Note: the PDK is modified. The flow below ran on ASAP7 with modified .lib files, in which the cells' delays, pin capacitances and power were randomly rescaled. The results are therefore not those of the original ASAP7. The other PDK files (.lef, .gds, wire RC) are unchanged.

[config.mk]
export PLATFORM = asap7
export DESIGN_NAME = alu_packet_engine
export DESIGN_NICKNAME = d
export VERILOG_FILES = /design/src/rtl/alu_packet_engine.sv
export SDC_FILE = /design/constraint.sdc
export NUM_CORES = 1
export LEC_CHECK = 0
export BUFFER_PORTS_ARGS = -buffer_cell BUFx2_ASAP7_75t_R
export CORE_ASPECT_RATIO = 1.5
export CORE_MARGIN = 1
export CORE_UTILIZATION = 58
export CORNER = WC
export CTS_CLUSTER_DIAMETER = 30
export DETAILED_ROUTE_END_ITERATION = 6
export PLACE_DENSITY_LB_ADDON = 0.1
export SYNTH_ARGS = -nofsm -noshare
export SYNTH_HDL_FRONTEND = slang
export SYNTH_SLANG_ARGS = --single-unit
export WC_NLDM_LIB_FILES = /design/modified/asap7sc7p5t_AO_RVT_SS_nldm_211120.lib /design/modified/asap7sc7p5t_INVBUF_RVT_SS_nldm_220122.lib /design/modified/asap7sc7p5t_OA_RVT_SS_nldm_211120.lib /design/modified/asap7sc7p5t_SIMPLE_RVT_SS_nldm_211120.lib /design/modified/asap7sc7p5t_SEQ_RVT_SS_nldm_220123.lib
[constraint.sdc]
# times in ps, capacitances in fF
create_clock -name clk_i -period 475 [get_ports clk_i]
set_clock_uncertainty 20 [all_clocks]
set_input_delay 47.5 -clock clk_i [delete_from_list [all_inputs] [get_ports clk_i]]
set_output_delay 47.5 -clock clk_i [all_outputs]
set_load 5 [all_outputs]
[src/rtl/alu_packet_engine.sv]
// Byte-stream ALU command engine: parses packets, echoes or reduces 32-bit operands.
// Define ALU_MUL_EN to enable opcode 0x9B (mul32) and its 32x32 multiplier.
module alu_packet_engine (
    input  logic       clk_i,
    input  logic       rst_ni,
    input  logic [7:0] rx_data_i,
    input  logic       rx_valid_i,
    output logic       rx_ready_o,
    output logic [7:0] tx_data_o,
    output logic       tx_valid_o,
    input  logic       tx_ready_i,
    output logic       busy_o,
    output logic       err_o
);

    typedef enum logic [2:0] {
        StOpc,
        StRsv,
        StLen0,
        StLen1,
        StOpnd,
        StResp,
        StEcho,
        StDrain
    } state_e;

    localparam logic [7:0] OpEcho = 8'hEC;
    localparam logic [7:0] OpAdd  = 8'h8A;
`ifdef ALU_MUL_EN
    localparam logic [7:0] OpMul  = 8'h9B;
`endif

    state_e      state_q;
    logic [7:0]  opc_q;
    logic [7:0]  len_lo_q;
    logic [15:0] cnt_q;
    logic [23:0] opnd_q;
    logic [31:0] acc_q;
    logic [1:0]  byte_idx_q;
    logic        first_q;
    logic        err_q;
    logic        live_q;
`ifdef ALU_MUL_EN
    logic        is_mul_q;
    logic [31:0] mul_res;
`endif

    logic        rx_fire;
    logic        tx_fire;
    logic [15:0] len_full;
    logic [15:0] len_pay;
    logic        len_short;
    logic        arith_bad;
    logic        op_arith;
    logic [31:0] opnd_full;
    logic [31:0] alu_res;
    logic [31:0] acc_shift;

    assign rx_fire   = rx_valid_i & rx_ready_o;
    assign tx_fire   = tx_valid_o & tx_ready_i;
    assign len_full  = {rx_data_i, len_lo_q};
    assign len_pay   = len_full - 16'd4;
    assign len_short = len_full < 16'd4;
    assign arith_bad = (len_full < 16'd8) || (len_full[1:0] != 2'b00);
    assign opnd_full = {rx_data_i, opnd_q};
    assign acc_shift = acc_q >> {byte_idx_q, 3'b000};
    assign busy_o    = state_q != StOpc;
    assign err_o     = err_q;

`ifdef ALU_MUL_EN
    assign op_arith = (opc_q == OpAdd) || (opc_q == OpMul);
    assign mul_res  = acc_q * opnd_full;
    assign alu_res  = is_mul_q ? mul_res : acc_q + opnd_full;
`else
    assign op_arith = opc_q == OpAdd;
    assign alu_res  = acc_q + opnd_full;
`endif

    // live_q keeps the handshake quiet until the first clock after reset release.
    always_comb begin
        rx_ready_o = 1'b0;
        tx_valid_o = 1'b0;
        tx_data_o  = 8'h00;
        if (live_q) begin
            unique case (state_q)
                StOpc, StRsv, StLen0, StLen1, StOpnd, StDrain: rx_ready_o = 1'b1;
                StResp: begin
                    tx_valid_o = 1'b1;
                    tx_data_o  = acc_shift[7:0];
                end
                StEcho: begin
                    rx_ready_o = tx_ready_i;
                    tx_valid_o = rx_valid_i;
                    tx_data_o  = rx_data_i;
                end
                default: ;
            endcase
        end
    end

    always_ff @(posedge clk_i or negedge rst_ni) begin
        if (!rst_ni) begin
            state_q    <= StOpc;
            opc_q      <= 8'h00;
            len_lo_q   <= 8'h00;
            cnt_q      <= 16'h0000;
            opnd_q     <= 24'h000000;
            acc_q      <= 32'h00000000;
            byte_idx_q <= 2'd0;
            first_q    <= 1'b0;
            err_q      <= 1'b0;
            live_q     <= 1'b0;
`ifdef ALU_MUL_EN
            is_mul_q   <= 1'b0;
`endif
        end else begin
            live_q <= 1'b1;
            err_q  <= 1'b0;
            unique case (state_q)
                StOpc: begin
                    if (rx_fire) begin
                        opc_q   <= rx_data_i;
                        state_q <= StRsv;
                    end
                end
                StRsv: begin
                    if (rx_fire) state_q <= StLen0;
                end
                StLen0: begin
                    if (rx_fire) begin
                        len_lo_q <= rx_data_i;
                        state_q  <= StLen1;
                    end
                end
                StLen1: begin
                    if (rx_fire) begin
                        cnt_q      <= len_pay;
                        byte_idx_q <= 2'd0;
                        first_q    <= 1'b1;
`ifdef ALU_MUL_EN
                        is_mul_q   <= opc_q == OpMul;
`endif
                        // A header shorter than itself cannot be drained: drop it outright.
                        if (len_short) begin
                            err_q   <= 1'b1;
                            cnt_q   <= 16'h0000;
                            state_q <= StOpc;
                        end else if (opc_q == OpEcho) begin
                            state_q <= (len_pay == 16'd0) ? StOpc : StEcho;
                        end else if (op_arith && !arith_bad) begin
                            state_q <= StOpnd;
                        end else begin
                            err_q   <= 1'b1;
                            state_q <= (len_pay == 16'd0) ? StOpc : StDrain;
                        end
                    end
                end
                StOpnd: begin
                    if (rx_fire) begin
                        cnt_q      <= cnt_q - 16'd1;
                        opnd_q     <= {rx_data_i, opnd_q[23:8]};
                        byte_idx_q <= byte_idx_q + 2'd1;
                        if (byte_idx_q == 2'd3) begin
                            acc_q   <= first_q ? opnd_full : alu_res;
                            first_q <= 1'b0;
                        end
                        if (cnt_q == 16'd1) state_q <= StResp;
                    end
                end
                StResp: begin
                    if (tx_fire) begin
                        byte_idx_q <= byte_idx_q + 2'd1;
                        if (byte_idx_q == 2'd3) state_q <= StOpc;
                    end
                end
                StEcho, StDrain: begin
                    if (rx_fire) begin
                        cnt_q <= cnt_q - 16'd1;
                        if (cnt_q == 16'd1) state_q <= StOpc;
                    end
                end
                default: state_q <= StOpc;
            endcase
        end
    end

endmodule

[asap7_excerpts/config.mk]
# Excerpt of asap7/config.mk
# The design's config.mk overrides what is set with ?=.
export DONT_USE_CELLS          = *x1p*_ASAP7* *xp*_ASAP7*
export DONT_USE_CELLS          += SDF* ICG*
export IO_PLACER_H             ?= M4
export IO_PLACER_V             ?= M5
export PLACE_DENSITY ?= 0.60
export MIN_ROUTING_LAYER       ?= M2
export MIN_CLK_ROUTING_LAYER   ?= M4
export MAX_ROUTING_LAYER       ?= M7
[asap7_excerpts/tech.lef]
# Excerpt of asap7/lef/asap7_tech_1x_201209.lef
LAYER M2
  TYPE ROUTING ;
  DIRECTION HORIZONTAL ;
  WIDTH 0.018 ;
  PITCH 0.045 0.036 ;
END M2
LAYER M3
  TYPE ROUTING ;
  DIRECTION VERTICAL ;
  PITCH 0.036 ;
  WIDTH 0.018 ;
END M3
LAYER M4
  TYPE ROUTING ;
  DIRECTION HORIZONTAL ;
  PITCH 0.048 ;
  WIDTH 0.024 ;
END M4
LAYER M5
  TYPE ROUTING ;
  DIRECTION VERTICAL ;
  PITCH 0.048 ;
  WIDTH 0.024 ;
END M5
LAYER M6
  TYPE ROUTING ;
  DIRECTION HORIZONTAL ;
  PITCH 0.064 ;
  WIDTH 0.032 ;
END M6
LAYER M7
  TYPE ROUTING ;
  DIRECTION VERTICAL ;
  PITCH 0.064 ;
  WIDTH 0.032 ;
  TYPE ROUTING ;
  DIRECTION VERTICAL ;
END M7
# Excerpt of asap7/lef/asap7sc7p5t_28_R_1x_220121a.lef
SITE asap7sc7p5t
  CLASS CORE ;
  SIZE 0.054 BY 0.270 ;
END asap7sc7p5t
[asap7_excerpts/setRC.tcl]
# Excerpt of asap7/setRC.tcl
# kohm/um and fF/um, for estimates until the routed wires are extracted.
set_layer_rc -layer M2 -resistance 4.62311E-02 -capacitance 1.84542E-01
set_layer_rc -layer M3 -resistance 3.63251E-02 -capacitance 1.53955E-01
set_layer_rc -layer M4 -resistance 2.03083E-02 -capacitance 1.89434E-01
set_layer_rc -layer M5 -resistance 1.93005E-02 -capacitance 1.71593E-01
set_layer_rc -layer M6 -resistance 1.18619E-02 -capacitance 1.76146E-01
set_layer_rc -layer M7 -resistance 1.25311E-02 -capacitance 1.47030E-01
set_wire_rc -signal -resistance 3.23151E-02 -capacitance 1.73323E-01
set_wire_rc -clock -resistance 5.13971E-02 -capacitance 1.44549E-01
[asap7_excerpts/modified/cells.lib]
/* modified .lib: these are not the original PDK's values */
/* Excerpt of the modified library that the flow read. It holds, for a selection of cell families,
   the type with the most total area after synthesis (run 1). Some cells of the worst setup path
   after synthesis (run 1) are included. Delay tables are given for some arcs of that path, cut to
   the rows and columns near its slews and loads. Of an arc's conditions, only those that set its
   delay on the path are kept. Further tables are examples, with their first few index points only.
   Units and nominal conditions, the same in each file, are given once. Everything else is left out.
   */
/* /design/modified/asap7sc7p5t_AO_RVT_SS_nldm_211120.lib (modified) */
library (asap7sc7p5t_AO_RVT_SS_nldm_211120) {
  delay_model : table_lookup;
  capacitive_load_unit (1,ff);
  leakage_power_unit : "1pW";
  time_unit : "1ps";
  voltage_unit : "1V";
  nom_voltage : 0.63;
  lu_table_template (delay_template_7x7_x1) {
    variable_1 : input_net_transition;
    variable_2 : total_output_net_capacitance;
  }
  power_lut_template (power_template_7x7_x1) {
    variable_1 : input_transition_time;
    variable_2 : total_output_net_capacitance;
  }
  cell (AO21x1_ASAP7_75t_R) {
    area : 0.08748;
    leakage_power () {
      value : 3175.18;
    }
    pin (Y) {
      direction : output;
      function : "(A1 * A2) + (B)";
      max_capacitance : 46.08;
      internal_power () {
        related_pin : "B";
        when : "(!A1 * !A2)";
        rise_power (power_template_7x7_x1) {
          index_1 ("5, 10, 20");
          index_2 ("0.72, 1.44");
          values ( \
            "0.0726593, 0.0750429", \
            "0.0705546, 0.0730304", \
            "0.0666849, 0.0688755" \
          );
        }
      }
    }
    pin (A1) {
      direction : input;
      capacitance : 0.529941;
    }
    pin (A2) {
      direction : input;
      capacitance : 0.5441;
    }
    pin (B) {
      direction : input;
      capacitance : 0.545015;
    }
  }
  cell (AO22x2_ASAP7_75t_R) {
    area : 0.1458;
    pin (Y) {
      direction : output;
      function : "(A1 * A2) + (B1 * B2)";
      max_capacitance : 92.16;
      timing () {
        related_pin : "B1";
        timing_sense : positive_unate;
        timing_type : combinational;
        when : "(!A1 * A2 * B2)";
        cell_fall (delay_template_7x7_x1) {
          index_1 ("5, 10, 20");
          index_2 ("1.44, 2.88, 5.76");
          values ( \
            "33.3853, 37.9743, 45.4581", \
            "34.4687, 39.0712, 46.5371", \
            "36.8664, 41.4646, 48.962" \
          );
        }
      }
    }
    pin (A1) {
      direction : input;
      capacitance : 0.484959;
    }
    pin (A2) {
      direction : input;
      capacitance : 0.532292;
    }
    pin (B1) {
      direction : input;
      capacitance : 0.519447;
    }
    pin (B2) {
      direction : input;
      capacitance : 0.559816;
    }
  }
  cell (AOI211x1_ASAP7_75t_R) {
    area : 0.17496;
    pin (Y) {
      direction : output;
      function : "(!A1 * !B * !C) + (!A2 * !B * !C)";
      max_capacitance : 46.08;
      timing () {
        related_pin : "C";
        timing_sense : negative_unate;
        timing_type : combinational;
        when : "(!A1 * A2 * !B)";
        cell_rise (delay_template_7x7_x1) {
          index_1 ("10, 20");
          index_2 ("0.72, 1.44, 2.88");
          values ( \
            "16.6239, 22.605, 34.3492", \
            "18.7486, 24.797, 36.5617" \
          );
        }
      }
    }
    pin (A1) {
      direction : input;
      capacitance : 0.783553;
    }
    pin (A2) {
      direction : input;
      capacitance : 0.868148;
    }
    pin (B) {
      direction : input;
      capacitance : 0.844719;
    }
    pin (C) {
      direction : input;
      capacitance : 0.931541;
    }
  }
}
/* /design/modified/asap7sc7p5t_INVBUF_RVT_SS_nldm_220122.lib (modified) */
library (asap7sc7p5t_INVBUF_RVT_SS_nldm_211120) {
  lu_table_template (delay_template_7x7_x1) {
    variable_1 : input_net_transition;
    variable_2 : total_output_net_capacitance;
  }
  cell (BUFx2_ASAP7_75t_R) {
    area : 0.0729;
    leakage_power () {
      value : 2923.15;
    }
    pin (Y) {
      direction : output;
      function : "A";
      max_capacitance : 92.16;
    }
    pin (A) {
      direction : input;
      capacitance : 0.460915;
    }
  }
  cell (BUFx6f_ASAP7_75t_R) {
    area : 0.1458;
    pin (Y) {
      direction : output;
      function : "A";
      max_capacitance : 184.32;
      timing () {
        related_pin : "A";
        timing_sense : positive_unate;
        timing_type : combinational;
        cell_rise (delay_template_7x7_x1) {
          index_1 ("20, 40");
          index_2 ("5.76, 11.52");
          values ( \
            "25.0711, 30.6685", \
            "30.5857, 36.2638" \
          );
        }
      }
    }
    pin (A) {
      direction : input;
      capacitance : 1.01851;
    }
  }
  cell (INVx1_ASAP7_75t_R) {
    area : 0.04374;
    leakage_power () {
      value : 919.305;
    }
    pin (Y) {
      direction : output;
      function : "!A";
      max_capacitance : 46.08;
      timing () {
        related_pin : "A";
        timing_sense : negative_unate;
        timing_type : combinational;
        cell_rise (delay_template_7x7_x1) {
          index_1 ("5, 10, 20");
          index_2 ("0.72, 1.44");
          values ( \
            "7.35266, 10.8212", \
            "8.66207, 12.1546", \
            "11.2554, 14.8213" \
          );
        }
      }
    }
    pin (A) {
      direction : input;
      capacitance : 0.526677;
    }
  }
}
/* /design/modified/asap7sc7p5t_OA_RVT_SS_nldm_211120.lib (modified) */
library (asap7sc7p5t_OA_RVT_SS_nldm_211120) {
  lu_table_template (delay_template_7x7_x1) {
    variable_1 : input_net_transition;
    variable_2 : total_output_net_capacitance;
  }
  cell (OA21x2_ASAP7_75t_R) {
    area : 0.10206;
    leakage_power () {
      value : 3818.39;
    }
    pin (Y) {
      direction : output;
      function : "(A1 * B) + (A2 * B)";
      max_capacitance : 92.16;
      timing () {
        related_pin : "A1";
        timing_sense : positive_unate;
        timing_type : combinational;
        cell_fall (delay_template_7x7_x1) {
          index_1 ("20, 40, 80");
          index_2 ("1.44, 2.88, 5.76");
          values ( \
            "37.4944, 42.4834, 50.6419", \
            "41.956, 46.912, 55.0774", \
            "49.1996, 54.4367, 62.7748" \
          );
        }
      }
    }
    pin (A1) {
      direction : input;
      capacitance : 0.559175;
    }
    pin (A2) {
      direction : input;
      capacitance : 0.591787;
    }
    pin (B) {
      direction : input;
      capacitance : 0.579453;
    }
  }
}
/* /design/modified/asap7sc7p5t_SIMPLE_RVT_SS_nldm_211120.lib (modified) */
library (asap7sc7p5t_SIMPLE_RVT_SS_nldm_211120) {
  lu_table_template (delay_template_7x7_x1) {
    variable_1 : input_net_transition;
    variable_2 : total_output_net_capacitance;
  }
  power_lut_template (power_template_7x7_x1) {
    variable_1 : input_transition_time;
    variable_2 : total_output_net_capacitance;
  }
  cell (AND2x2_ASAP7_75t_R) {
    area : 0.08748;
    leakage_power () {
      value : 3071.51;
    }
    pin (Y) {
      direction : output;
      function : "(A * B)";
      max_capacitance : 92.16;
      timing () {
        related_pin : "A";
        timing_sense : positive_unate;
        timing_type : combinational;
        cell_rise (delay_template_7x7_x1) {
          index_1 ("5, 10, 20");
          index_2 ("1.44, 2.88, 5.76");
          values ( \
            "19.5488, 23.4686, 30.3724", \
            "20.5339, 24.4517, 31.3604", \
            "22.3436, 26.2493, 33.1558" \
          );
        }
      }
    }
    pin (A) {
      direction : input;
      capacitance : 0.366947;
    }
    pin (B) {
      direction : input;
      capacitance : 0.402118;
    }
  }
  cell (MAJx2_ASAP7_75t_R) {
    area : 0.13122;
    leakage_power () {
      value : 3228.78;
    }
    pin (Y) {
      direction : output;
      function : "(A * B) + (A * C) + (B * C)";
      max_capacitance : 92.16;
      timing () {
        related_pin : "A";
        timing_sense : positive_unate;
        timing_type : combinational;
        cell_rise (delay_template_7x7_x1) {
          index_1 ("5, 10");
          index_2 ("1.44, 2.88");
          values ( \
            "16.4892, 19.5517", \
            "17.2824, 20.3364" \
          );
        }
      }
    }
    pin (A) {
      direction : input;
      capacitance : 0.572556;
    }
    pin (B) {
      direction : input;
      capacitance : 1.07762;
    }
    pin (C) {
      direction : input;
      capacitance : 0.9091;
    }
  }
  cell (NAND2x1_ASAP7_75t_R) {
    area : 0.08748;
    leakage_power () {
      value : 1468.66;
    }
    pin (Y) {
      direction : output;
      function : "(!A) + (!B)";
      max_capacitance : 46.08;
      timing () {
        related_pin : "A";
        timing_sense : negative_unate;
        timing_type : combinational;
        cell_rise (delay_template_7x7_x1) {
          index_1 ("5, 10");
          index_2 ("0.72, 1.44, 2.88");
          values ( \
            "15.2472, 20.0818, 29.5474", \
            "16.9219, 21.7981, 31.303" \
          );
        }
      }
      internal_power () {
        related_pin : "B";
        rise_power (power_template_7x7_x1) {
          index_1 ("5, 10, 20");
          index_2 ("0.72, 1.44");
          values ( \
            "0.11148, 0.114967", \
            "0.106902, 0.111268", \
            "0.103347, 0.105702" \
          );
        }
      }
    }
    pin (A) {
      direction : input;
      capacitance : 0.934148;
    }
    pin (B) {
      direction : input;
      capacitance : 0.933688;
    }
  }
  cell (NOR2x1_ASAP7_75t_R) {
    area : 0.08748;
    leakage_power () {
      value : 1474.26;
    }
    pin (Y) {
      direction : output;
      function : "(!A * !B)";
      max_capacitance : 46.08;
      timing () {
        related_pin : "A";
        timing_sense : negative_unate;
        timing_type : combinational;
        cell_rise (delay_template_7x7_x1) {
          index_1 ("5, 10");
          index_2 ("0.72, 1.44, 2.88");
          values ( \
            "11.4347, 15.2477, 22.7907", \
            "12.773, 16.6143, 24.1883" \
          );
        }
      }
    }
    pin (A) {
      direction : input;
      capacitance : 1.10004;
    }
    pin (B) {
      direction : input;
      capacitance : 1.11812;
    }
  }
  cell (OR2x2_ASAP7_75t_R) {
    area : 0.08748;
    pin (Y) {
      direction : output;
      function : "(A) + (B)";
      max_capacitance : 92.16;
      timing () {
        related_pin : "A";
        timing_sense : positive_unate;
        timing_type : combinational;
        cell_fall (delay_template_7x7_x1) {
          index_1 ("10, 20, 40");
          index_2 ("1.44, 2.88, 5.76");
          values ( \
            "19.9054, 22.7345, 27.3899", \
            "21.2824, 24.1106, 28.7613", \
            "23.913, 26.7233, 31.4004" \
          );
        }
      }
    }
    pin (A) {
      direction : input;
      capacitance : 0.430461;
    }
    pin (B) {
      direction : input;
      capacitance : 0.443007;
    }
  }
  cell (OR3x1_ASAP7_75t_R) {
    area : 0.08748;
    leakage_power () {
      value : 2187.17;
    }
    pin (Y) {
      direction : output;
      function : "(A) + (B) + (C)";
      max_capacitance : 46.08;
    }
    pin (A) {
      direction : input;
      capacitance : 0.499753;
    }
    pin (B) {
      direction : input;
      capacitance : 0.464922;
    }
    pin (C) {
      direction : input;
      capacitance : 0.465396;
    }
  }
  cell (TIEHIx1_ASAP7_75t_R) {
    area : 0.04374;
    leakage_power () {
      value : 1.30908;
    }
    pin (H) {
      direction : output;
      function : "1";
    }
  }
  cell (XOR2x2_ASAP7_75t_R) {
    area : 0.16038;
    leakage_power () {
      value : 3521.94;
    }
    pin (Y) {
      direction : output;
      function : "(A * !B) + (!A * B)";
      max_capacitance : 92.16;
      timing () {
        related_pin : "A";
        timing_sense : positive_unate;
        timing_type : combinational;
        when : "!B";
        cell_rise (delay_template_7x7_x1) {
          index_1 ("5, 10, 20");
          index_2 ("1.44, 2.88");
          values ( \
            "26.2412, 31.0915", \
            "27.3983, 32.2382", \
            "29.3916, 34.2313" \
          );
        }
      }
    }
    pin (A) {
      direction : input;
      capacitance : 0.771002;
    }
    pin (B) {
      direction : input;
      capacitance : 0.820052;
    }
  }
}
/* /design/modified/asap7sc7p5t_SEQ_RVT_SS_nldm_220123.lib (modified) */
library (asap7sc7p5t_SEQ_RVT_SS_nldm_220123) {
  lu_table_template (delay_template_7x7) {
    variable_1 : input_net_transition;
    variable_2 : total_output_net_capacitance;
  }
  power_lut_template (passive_power_template_7x1) {
    variable_1 : input_transition_time;
  }
  cell (DFFASRHQNx1_ASAP7_75t_R) {
    area : 0.37908;
    leakage_power () {
      value : 3964.35;
    }
    pin (QN) {
      direction : output;
      function : "IQN";
      max_capacitance : 46.08;
      timing () {
        related_pin : "CLK";
        timing_sense : non_unate;
        timing_type : rising_edge;
        cell_fall (delay_template_7x7) {
          index_1 ("5, 10, 20");
          index_2 ("0.72, 1.44, 2.88");
          values ( \
            "72.3108, 80.7286, 93.5046", \
            "73.9597, 82.3964, 95.175", \
            "77.2911, 85.7067, 98.4897" \
          );
        }
      }
    }
    pin (CLK) {
      direction : input;
      capacitance : 0.403603;
      internal_power () {
        when : "(!D * !RESETN * !SETN * !QN)";
        rise_power (passive_power_template_7x1) {
          index_1 ("5, 10");
          values ( \
            "0.144342, 0.143273" \
          );
        }
      }
    }
    pin (D) {
      direction : input;
      capacitance : 0.490864;
    }
    pin (RESETN) {
      direction : input;
      capacitance : 0.654743;
    }
    pin (SETN) {
      direction : input;
      capacitance : 0.954561;
    }
    ff (IQN,IQNN) {
      clear : "!SETN";
      clocked_on : "CLK";
      next_state : "!D";
      preset : "!RESETN";
    }
  }
}
(results with the modified .lib)
## The excerpt's cells in the synthesized netlist (run 1)

Cells by type:

| cell type | count | area of all instances (µm²) |
|---|---|---|
| DFFASRHQNx1 | 96 | 36.392 |
| AO21x1 | 96 | 8.398 |
| NAND2x1 | 95 | 8.311 |
| OA21x2 | 69 | 7.042 |
| BUFx2 | 81 | 5.905 |
| AND2x2 | 67 | 5.861 |
| NOR2x1 | 53 | 4.636 |
| INVx1 | 104 | 4.549 |
| OR3x1 | 41 | 3.587 |
| XOR2x2 | 22 | 3.528 |
| MAJx2 | 24 | 3.149 |
| OR2x2 | 22 | 1.925 |
| AOI211x1 | 9 | 1.575 |
| BUFx6f | 3 | 0.437 |
| AO22x2 | 1 | 0.146 |
| TIEHIx1 | 1 | 0.044 |
| types not in the excerpt (29) | 304 | 36.785 |
| total | 1,088 | 132.270 |

## Slew, load and delay along the worst setup path after synthesis (run 1)

OpenSTA, ideal clock, no wires.

- Path kind: register -> register
- Launch clock arrival: 0.0 ps

Arcs:

| cell type | pins | edge in and out | slew at the input (ps) | fanout | output load (fF) | cell delay (ps) |
|---|---|---|---|---|---|---|
| DFFASRHQNx1 | CLK to QN | rise to fall | 0.0 | 1 | 1.98 | 83.8 |
| BUFx12f | A to Y | fall to fall | 45.5 | 9 | 6.81 | 31.9 |
| AO22x2 | B1 to Y | fall to fall | 12.4 | 2 | 2.07 | 37.1 |
| OAI22x1 | B2 to Y | fall to rise | 18.4 | 5 | 2.95 | 33.8 |
| AO221x1 | B2 to Y | rise to rise | 56.5 | 1 | 1.02 | 40.7 |
| BUFx6f | A to Y | rise to rise | 21.7 | 8 | 5.85 | 25.6 |
| AO21x2 | A2 to Y | rise to rise | 16.9 | 3 | 2.01 | 30.1 |
| AOI21x1 | A1 to Y | rise to fall | 19.2 | 7 | 4.57 | 27.8 |
| OA21x2 | A1 to Y | fall to fall | 42.5 | 1 | 1.02 | 41.0 |
| BUFx6f | A to Y | fall to fall | 15.2 | 10 | 7.65 | 27.1 |
| OR2x2 | A to Y | fall to fall | 16.9 | 1 | 0.52 | 19.0 |
| AO222x2 | B1 to Y | fall to fall | 7.0 | 1 | 0.93 | 52.0 |
| AOI211x1 | C to Y | fall to rise | 19.2 | 1 | 0.49 | 16.7 |

- Data arrival time: 466.6 ps
- Data required time: 421.9 ps
- Path slack: -44.7 ps

(results with the modified .lib)
==> metrics.txt, run 1 <==
Avg Cell Area, Syn between 0.1 and 0.15 sq um; GRT Util Overall 13.5%; die span in y ~20 microns; first-pass GRT wire length ~5.0 mm; gpl congestion 0.595; worst path bufs/invs 1; Netlist cell types 45; result of the run finished, violations left; share of cells above drive strength 1 37.5%; min Tclk post-route between 400 and 500 ps; Arr. time, crit path 521 ps; ANT cells 0; clk root buf BUFx4; Relative slew margins 39.5%; FP Rows 68; crit-path max cell delay 99 ps; PwrDens approximately 10000 nW/um^2; Starting Density roughly three fifths; Final WS setup -7.17 ps; number of I/O port buffers 23; Async SR Flop Fraction 100%; dpl cells 1360; maximum number of pins on one net before global-route repair 48; DR vias/cell 7.62; DRC viols 0; failing checks setup timing; WS Path Type register to register; Synth Warn # 1; reg2reg start acc_q[1]; r2r endpoint acc_q[25]; startpoint class of the critical path register; post-synthesis sequential area ratio roughly 28%; final hold viol count 0; RSZ-0062 raised after global routing yes; worst-path cell chain OA22x2 -> OAI21x1 -> AO221x1 -> BUFx6f -> AO211x2 -> AO31x2 -> OA21x2 -> AND3x1 -> OA211x2 -> OR2x2; initial DRC count 319; fmax 2070 MHz; hold crit path type input pin to register; VDD IR max 2.89 mV; WL/cell 2.33 microns; final wirelength 3.29 mm; Post-DP HPWL roughly 2.5 mm; Hold Path End opc_q[7]; number of global-route vias before repair 9670; Die ar. 294 sq um; Register-to-Register Path Depth 10; CP delay by family, top compound AO/OA/AOI/OAI gates; Crit-path slowest cell DFFASRHQNx1; most frequent cells in the layout BUFx3 (117), INVx1 (104), TIEHIx1 (97); ys flop type DFFASRHQNx1; worst skew pair latency 83 ps; R2R Setup Slk -7 ps; CTS tree built; nets 1285; Cells after Synth roughly 1.1k; Remaining Overflow, GRT 0; Max Slew Vio Count 0; Sink Count 96; antenna-violating nets left 0; Synth-to-Final Area Change 14.9%; Clock Tree Buf Depth 2; most common cell after layout, fill and taps aside BUFx3; WHS 13.4 ps; CTS H-tree depth 3; Clk pin slew, worst setup/hold paths about 38 ps; flops & latches, synth 96; Ports 24; maxcap violations 0; HP Start rx_data_i[7]; Required @ worst endpoint 514 ps; synthesized area 132 sq um; Crit. End Element register; worst slew pin tran 194 ps; # setup viols final 12; core box area 225 sq um; static power due to leakage 2510 nW; vias post-DR 10.8k; First-pass DRT Iterations 6; final worst-path cycle share 102%; Critical Path Fanout Max 4; hold path depth 3; Die X between 10 and 15 microns; Post-Layout Cell Count 1413; Final Util just under 70%; CTS buffer count 9
[registers in the layout (all words and copies together), names as in the netlist]
register / cells
acc_q: 32
opc_q: 8
live_q: 1
len_lo_q: 8
cnt_q: 16
err_o: 1
first_q: 1
state_q: 3
byte_idx_q: 2
opnd_q: 24
[per-stage QoR]
step	TNS, ps	setup WS (ps)	instance area, sq um	power (mW)
floorplan	-263	-41.0	137	1.17
global placement	-40.6	-9.79	145	1.37
detailed placement	-84.2	-15.8	145	1.37
CTS	-31.9	-8.81	150	1.55
global route	-339	-24.0	152	1.65
finish	-32.2	-7.17	152	1.59
[layer usage]
layer / wire length [microns] / part of all wire [%] / track usage (%) / vias up
M7: 0 / 0 / 0 / -
M6: 0 / 0 / 0 / 0
M5: 116 / 3.5 / 4.21 / 0
M4: 237 / 7.2 / 1.46 / 68
M3: 1930 / 59 / 33.7 / 572
M2: 1000 / 31 / 25.4 / 6065
M1: - / - / - / 4065
[worst register-to-register path, stage by stage, from the launching register on]
cell         delay, ps
DFFASRHQNx1         99
OA22x2              51
OAI21x1             24
AO221x1             49
BUFx6f              26
AO211x2             34
AO31x2              37
OA21x2              43
AND3x1              26
OA211x2             34
OR2x2               15
[final cells by class]
type / instances / area, sq um
clock buffer: 12 / 1.55
clock inverter: 4 / 0.598
fill: 1346 / 73.0
inverter: 104 / 4.55
multi-input combinational: 797 / 84.6
sequential: 96 / 36.4
tap: 136 / 3.97
tie: 97 / 4.24
timing repair buffer: 167 / 16.1
[synthesized netlist by cell type (all sizes together) (23+ instances only)]
cell type	number	area, sq um
AOI21	31	3.62
AO21	98	8.60
DFFASRHQN	96	36.4
OAI21	31	3.62
MAJ	24	3.15
INV	104	4.55
OR3	41	3.59
OA21	69	7.04
OA211	41	4.78
OR2	23	2.04
AND2	67	5.86
AND3	64	5.60
BUF	90	7.30
NAND2	95	8.31
NOR2	53	4.64
[logic make-up (layout without fill, tap and decap cells)]
logic type	Yosys count	count (layout)	synth area share [%]
compound gates	342	342	29.4
flops	96	96	27.5
simple gates	391	391	26.8
buf+inv	194	287	8.96
other cells	1	97	0.0331
xor+xnor	39	39	4.73
fa+ha+maj	25	25	2.54
[worst max path at each step]
stage	startpoint	to	slack (ps)	cells after the start
floorplan	acc_q[2]	acc_q[31]	-41	12
CTS	acc_q[1]	acc_q[25]	-9	10
finish	acc_q[1]	acc_q[25]	-7	10
detailed placement	acc_q[1]	acc_q[19]	-16	10
global route	acc_q[1]	acc_q[17]	-24	10
global placement	acc_q[1]	acc_q[19]	-10	10
[where the power goes]
| part | total [mW] | switching, mW | internal [mW] |
|---|---|---|---|
| registers | 0.269 | 0.0670 | 0.202 |
| clock network | 0.123 | 0.0656 | 0.0573 |
| logic | 1.19 | 0.638 | 0.554 |
| total | 1.59 | 0.771 | 0.813 |
[repair_timing]
item | in CTS | in global routing
gates cloned | 1 | 1
hold endpoints to repair | 56 | 7
pin swaps | 22 | 39
setup buffers | 19 | 6
hold buffers | 9 | 1
setup endpoints to repair | 21 | 28
gates resized for setup | 22 | 21
(Power assumes the default switching activity.)
==> run 2: changes to the inputs <==
--- a/config.mk
+++ b/config.mk
@@ -7,8 +7,7 @@
 export LEC_CHECK = 0
 export BUFFER_PORTS_ARGS = -buffer_cell BUFx2_ASAP7_75t_R
 export CORE_ASPECT_RATIO = 1.5
-export CORE_MARGIN = 1
-export CORE_UTILIZATION = 58
+export CORE_UTILIZATION = 51
 export CORNER = WC
 export CTS_CLUSTER_DIAMETER = 30
 export DETAILED_ROUTE_END_ITERATION = 6
==> constraint.sdc (replaced) <==
# times in ps, capacitances in fF
create_clock -name clk_i -period 482 [get_ports clk_i]
set_clock_uncertainty 20 [all_clocks]
set_input_delay 48.2 -clock clk_i [delete_from_list [all_inputs] [get_ports clk_i]]
set_output_delay 48.2 -clock clk_i [all_outputs]
set_load 5 [all_outputs]
(results with the modified .lib)
==> run 2 against run 1 <==
- the flow still finishes with violations (setup timing)
- cell area increased by 0.21%
- clock power increased by 17%
- power decreased by 0.24%
- cell count increased by 0.57%
- utilization decreased by 7.8 points
- largest cell class unchanged
- flip-flop and latch count unchanged
==> metrics.txt, run 2 (same netlist as run 1, synthesis figures left out) <==
vias post-DR 10.7k; Relative slew margins 44.9%; failing checks setup timing; VDD IR max 3.32 mV; Crit-path slowest cell DFFASRHQNx1; PwrDens 10400 nW/um^2; min Tclk post-route 492 ps; clk root buf BUFx4; Arr. time, crit path approximately 530 ps; worst skew pair latency between 80 and 90 ps; final hold viol count 0; Final WS setup -9.87 ps; Starting Density 51.9%; setup_tns -49.1 ps; crit-path max cell delay roughly 97 ps; Die ar. 329 sq um; number of I/O port buffers 23; pre-CTS setup slack -13.4 ps; FILL cells 1525; Clk pin slew, worst setup/hold paths 43 ps; total power ~1.6 mW; GRT Util Overall 12.3%; worst slew pin tran 176 ps; CTS tree built; fmax 2030 MHz; most common cell after layout, fill and taps aside BUFx3; Synth-to-Final Area Change 15.2%; Crit. End Element register; Remaining Overflow, GRT 0; Reg with most FFs acc_q; Critical Path Most Common Cell OA21x2; maximum number of pins on one net before global-route repair 50; share of cells above drive strength 1 37.0%; Post-DP HPWL 2.58 mm; First-pass DRT Iterations 6; nets 1285; # setup viols final 7; ANT cells 0; static power due to leakage 2480 nW; maxcap violations 0; Logic pwr share between 70% and 80%; R2R Setup Slk -10 ps; core box area 255 sq um; Max Slew Vio Count 0; DRC viols 0; die span in y 21.7 microns; hold crit path type input pin to register; Clock Tree Buf Depth 2; placed cell area ~150 sq um; FP Rows 72; fin area about 150 sq um; number of flip-flops in the largest register 32; RSZ-0062 raised after global routing yes; Final Util 59.7%; switching power share of the total 48.3%; Ports 24; result of the run finished, violations left; CP delay by family, top compound AO/OA/AOI/OAI gates; Required @ worst endpoint 520 ps; Critical Path Fanout Max 4; DR vias/cell 7.54; first-pass GRT wire length 5.07 mm; Die X roughly 15 microns; power share of the clock group 9.1%; sequential share of power approximately 17%; WS Path Type register to register; startpoint class of the critical path register; initial DRC count 273; antenna-violating nets left 0; Sink Count 96; most frequent cells in the layout BUFx3 (116), INVx1 (104), TIEHIx1 (97); WL/cell roughly 2.4 microns; worst-path cell chain OA22x2 -> OAI22x1 -> AO221x1 -> AO21x2 -> AOI21x1 -> BUFx6f -> OA21x2 -> OA21x2 -> OR4x1 -> AND4x1; internal power 816 uW; CTS buffer count 9; CTS H-tree depth 3; Regs by FF count acc_q: 32 flops, opnd_q: 24 flops, cnt_q: 16 flops; final worst-path cycle share 102%; final wirelength 3.38 mm; number of global-route vias before repair between 9k and 10k; Net Sw Power 765 uW; worst path bufs/invs 1; gpl congestion 0.638
==> run 2: cell type report <==
cell class	instances	area (sq um)	share of cell area [%]
tie cells	97	4.24	2.79
clock inverters	5	0.991	0.651
clock buffers	11	1.79	1.18
multi-input cells	798	84.3	55.3
repair buffers	166	15.9	10.4
inverters	104	4.55	2.99
flip-flops and latches	96	36.4	23.9
well taps	144	4.20	2.76
==> run 2: what timing repair did <==
action | 4_1_cts | 5_1_grt
setup endpoints to repair | 19 | 20
pin swaps | 15 | 18
hold endpoints to repair | 30 | 1
setup buffers | 5 | 15
cloned | 0 | 3
resized for setup | 2 | 42
hold buffers | 8 | 1
==> run 2: metrics by stage <==
stage,instances,hold slack [ps]
CTS,1402,2.07
detailed placement,1373,42.0
finish,1421,8.98
global route,1421,1.48
floorplan,1184,2.78
global placement,1373,43.6
==> run 2: worst reg2reg max path, stage by stage, from the launching register on <==
cell         delay, ps
DFFASRHQNx1         97
OA22x2              50
OAI22x1             23
AO221x1             50
AO21x2              39
AOI21x1             31
BUFx6f              30
OA21x2              39
OA21x2              43
OR4x1               15
AND4x1              30
==> run 2: power by group through the flow <==
stage	logic [mW]	registers, mW	clock network, mW
after floorplan	0.893	0.255	0
after global placement	1.09	0.268	0
after detailed placement	1.09	0.269	0
after CTS	1.11	0.265	0.145
after global routing	1.23	0.271	0.151
final	1.17	0.265	0.144
==> run 2: final timing paths <==
path | startpoint | endpoint | cells past startpoint
setup reg to reg | opnd_q[0] | acc_q[19] | 10
hold reg to reg | cnt_q[5] | cnt_q[5] | 1
min in group asynchronous | rst_ni | acc_q[3] | 5
hold / removal | rx_data_i[7] | opc_q[7] | 3
max in group asynchronous | rst_ni | acc_q[16] | 5
setup / recovery | opnd_q[0] | acc_q[19] | 10
==> run 2: routing by layer <==
layer  GRT usage (%)  wire (microns)
M2              24.0            1080
M6                 0               2
M5              3.30              92
M4              1.71             223
M7             0.203               6
M3              29.8            1980
==> run 3: changes to the inputs <==
--- a/config.mk
+++ b/config.mk
@@ -11,7 +11,7 @@
 export CORNER = WC
 export CTS_CLUSTER_DIAMETER = 30
 export DETAILED_ROUTE_END_ITERATION = 6
-export PLACE_DENSITY_LB_ADDON = 0.1
+export PLACE_DENSITY = 0.75
 export SYNTH_ARGS = -nofsm -noshare
 export SYNTH_HDL_FRONTEND = slang
 export SYNTH_SLANG_ARGS = --single-unit
(results with the modified .lib)
==> run 3 against run 2 <==
- maximum frequency is 0.35% lower
- cell count hardly changed
- wire length is 1.5% lower
- die area stayed put
- largest power group unchanged
- clock power is 11% lower
- the run still ends with setup timing unresolved
- worst hold slack better by 0.76 ps
==> metrics.txt, run 3 (same netlist as run 1, synthesis figures left out) <==
Relative slew margins 42.1%; WS Path Type register to register; CTS buffer count 9; Die ar. 329 sq um; Clk pin slew, worst setup/hold paths 36 ps; Starting Density 51.9%; final worst-path cycle share 102%; Synth-to-Final Area Change 14.6%; Critical Path Fanout Max 5; final wirelength 3.33 mm; Regs by FF count acc_q: 32 flops, opnd_q: 24 flops, cnt_q: 16 flops; Post-Layout Cell Count approximately 1.4k; result of the run finished, violations left; placed cell area 145 sq um; number of flip-flops in the largest register 32; Die X 15.1 microns; pre-CTS setup slack -23.7 ps; M3 Wirelength 1.94 mm; CTS H-tree depth 3; DRC viols 0; nets 1284; antenna-violating nets left 0; WL/cell about 2.3 microns; Remaining Overflow, GRT 0; Final WS setup -11.6 ps; vias post-DR 11.0k; Final Util 59.4%; most common cell after layout, fill and taps aside BUFx3; FP Rows 72; Arr. time, crit path 529 ps; Clock Tree Buf Depth 2; gpl congestion approximately 0.63; most frequent cells in the layout BUFx3 (124), INVx1 (104), TIEHIx1 (97); GRT Util Overall 12.2%; Crit. End Element register; # setup viols final 8; maxcap violations 0; initial DRC count 309; FILL cells 1366; startpoint class of the critical path register; clk root buf BUFx4; number of global-route vias before repair 9669; WHS a little under 10 ps; Max Slew Vio Count 0; fin area between 150 and 200 sq um; Required @ worst endpoint 518 ps; ANT cells 0; PwrDens 10400 nW/um^2; wire length on M2 around 980 microns; Ports 24; Post-DP HPWL 2.50 mm; final hold viol count 0; die span in y 21.7 microns; Sink Count 96; number of I/O port buffers 23; DR vias/cell 7.72; hold crit path type input pin to async pin; maximum number of pins on one net before global-route repair 51; wire length on M4 260 microns; worst skew pair latency 85 ps; share of cells above drive strength 1 37.2%; Reg with most FFs acc_q; setup_tns -46.0 ps; RSZ-0062 raised after global routing yes; First-pass DRT Iterations 5; worst slew pin tran 185 ps; dpl cells 1365; failing checks setup timing; fmax approximately 2000 MHz; first-pass GRT wire length roughly 5.0 mm; CTS tree built; min Tclk post-route 494 ps; VDD IR max about 2.9 mV; static power due to leakage 2480 nW; total power 1.57 mW; core box area about 260 sq um
-- run 3: final cells by class --
class	count	area, sq um	share of cell area, %
sequential	96	36.4	24.0
timing repair buffer	165	15.5	10.2
clock buffer	12	1.68	1.11
tie	97	4.24	2.80
inverter	104	4.55	3.00
multi-input combinational	798	84.4	55.7
tap	144	4.20	2.77
clock inverter	4	0.569	0.375
-- run 3: per-layer routing --
| layer | share of wire [%] | vias to the layer above | global-route usage [%] |
|---|---|---|---|
| M7 | 0 | - | 0 |
| M6 | 0 | 2 | 0 |
| M5 | 4.5 | 2 | 4.78 |
| M4 | 7.8 | 94 | 1.58 |
| M3 | 58 | 644 | 29.0 |
| M2 | 29 | 6152 | 22.9 |
| M1 | - | 4064 | - |
-- run 3: report_power, final --
part	total (mW)	switching [mW]	internal, mW
Combinational	1.18	0.629	0.549
Clock	0.128	0.0661	0.0618
Sequential	0.267	0.0670	0.199
Total	1.57	0.762	0.810
-- run 3: final timing paths --
| path | cells after the start | end | slack, ps | start |
|---|---|---|---|---|
| min in group clk_i | 3 | len_lo_q[4] | 10 | rx_data_i[4] |
| max in group asynchronous | 5 | cnt_q[12] | 368 | rst_ni |
| worst min-delay path | 5 | acc_q[1] | 10 | rst_ni |
| worst max-delay path | 10 | acc_q[17] | -12 | acc_q[1] |
| worst max register to register | 10 | acc_q[17] | -12 | acc_q[1] |
| worst min register to register | 1 | cnt_q[5] | 58 | cnt_q[5] |
-- run 3: critical path: stages, from the launching register on --
cell         delay [ps]
DFFASRHQNx1         100
OA22x2               53
OAI22x1              25
AO221x1              50
BUFx3                28
AO211x2              36
AO31x2               37
NOR2x1               18
OA21x2               36
OA22x2               38
OAI22x1              21
-- run 3: repair_timing --
| item | 4_1_cts | 5_1_grt |
|---|---|---|
| hold endpoints to repair | 27 | 0 |
| setup endpoints to repair | 19 | 27 |
| pin swaps | 6 | 25 |
| hold buffers | 8 | 0 |
| cloned | 1 | 1 |
| setup buffers | 10 | 19 |
| gates resized for setup | 1 | 37 |
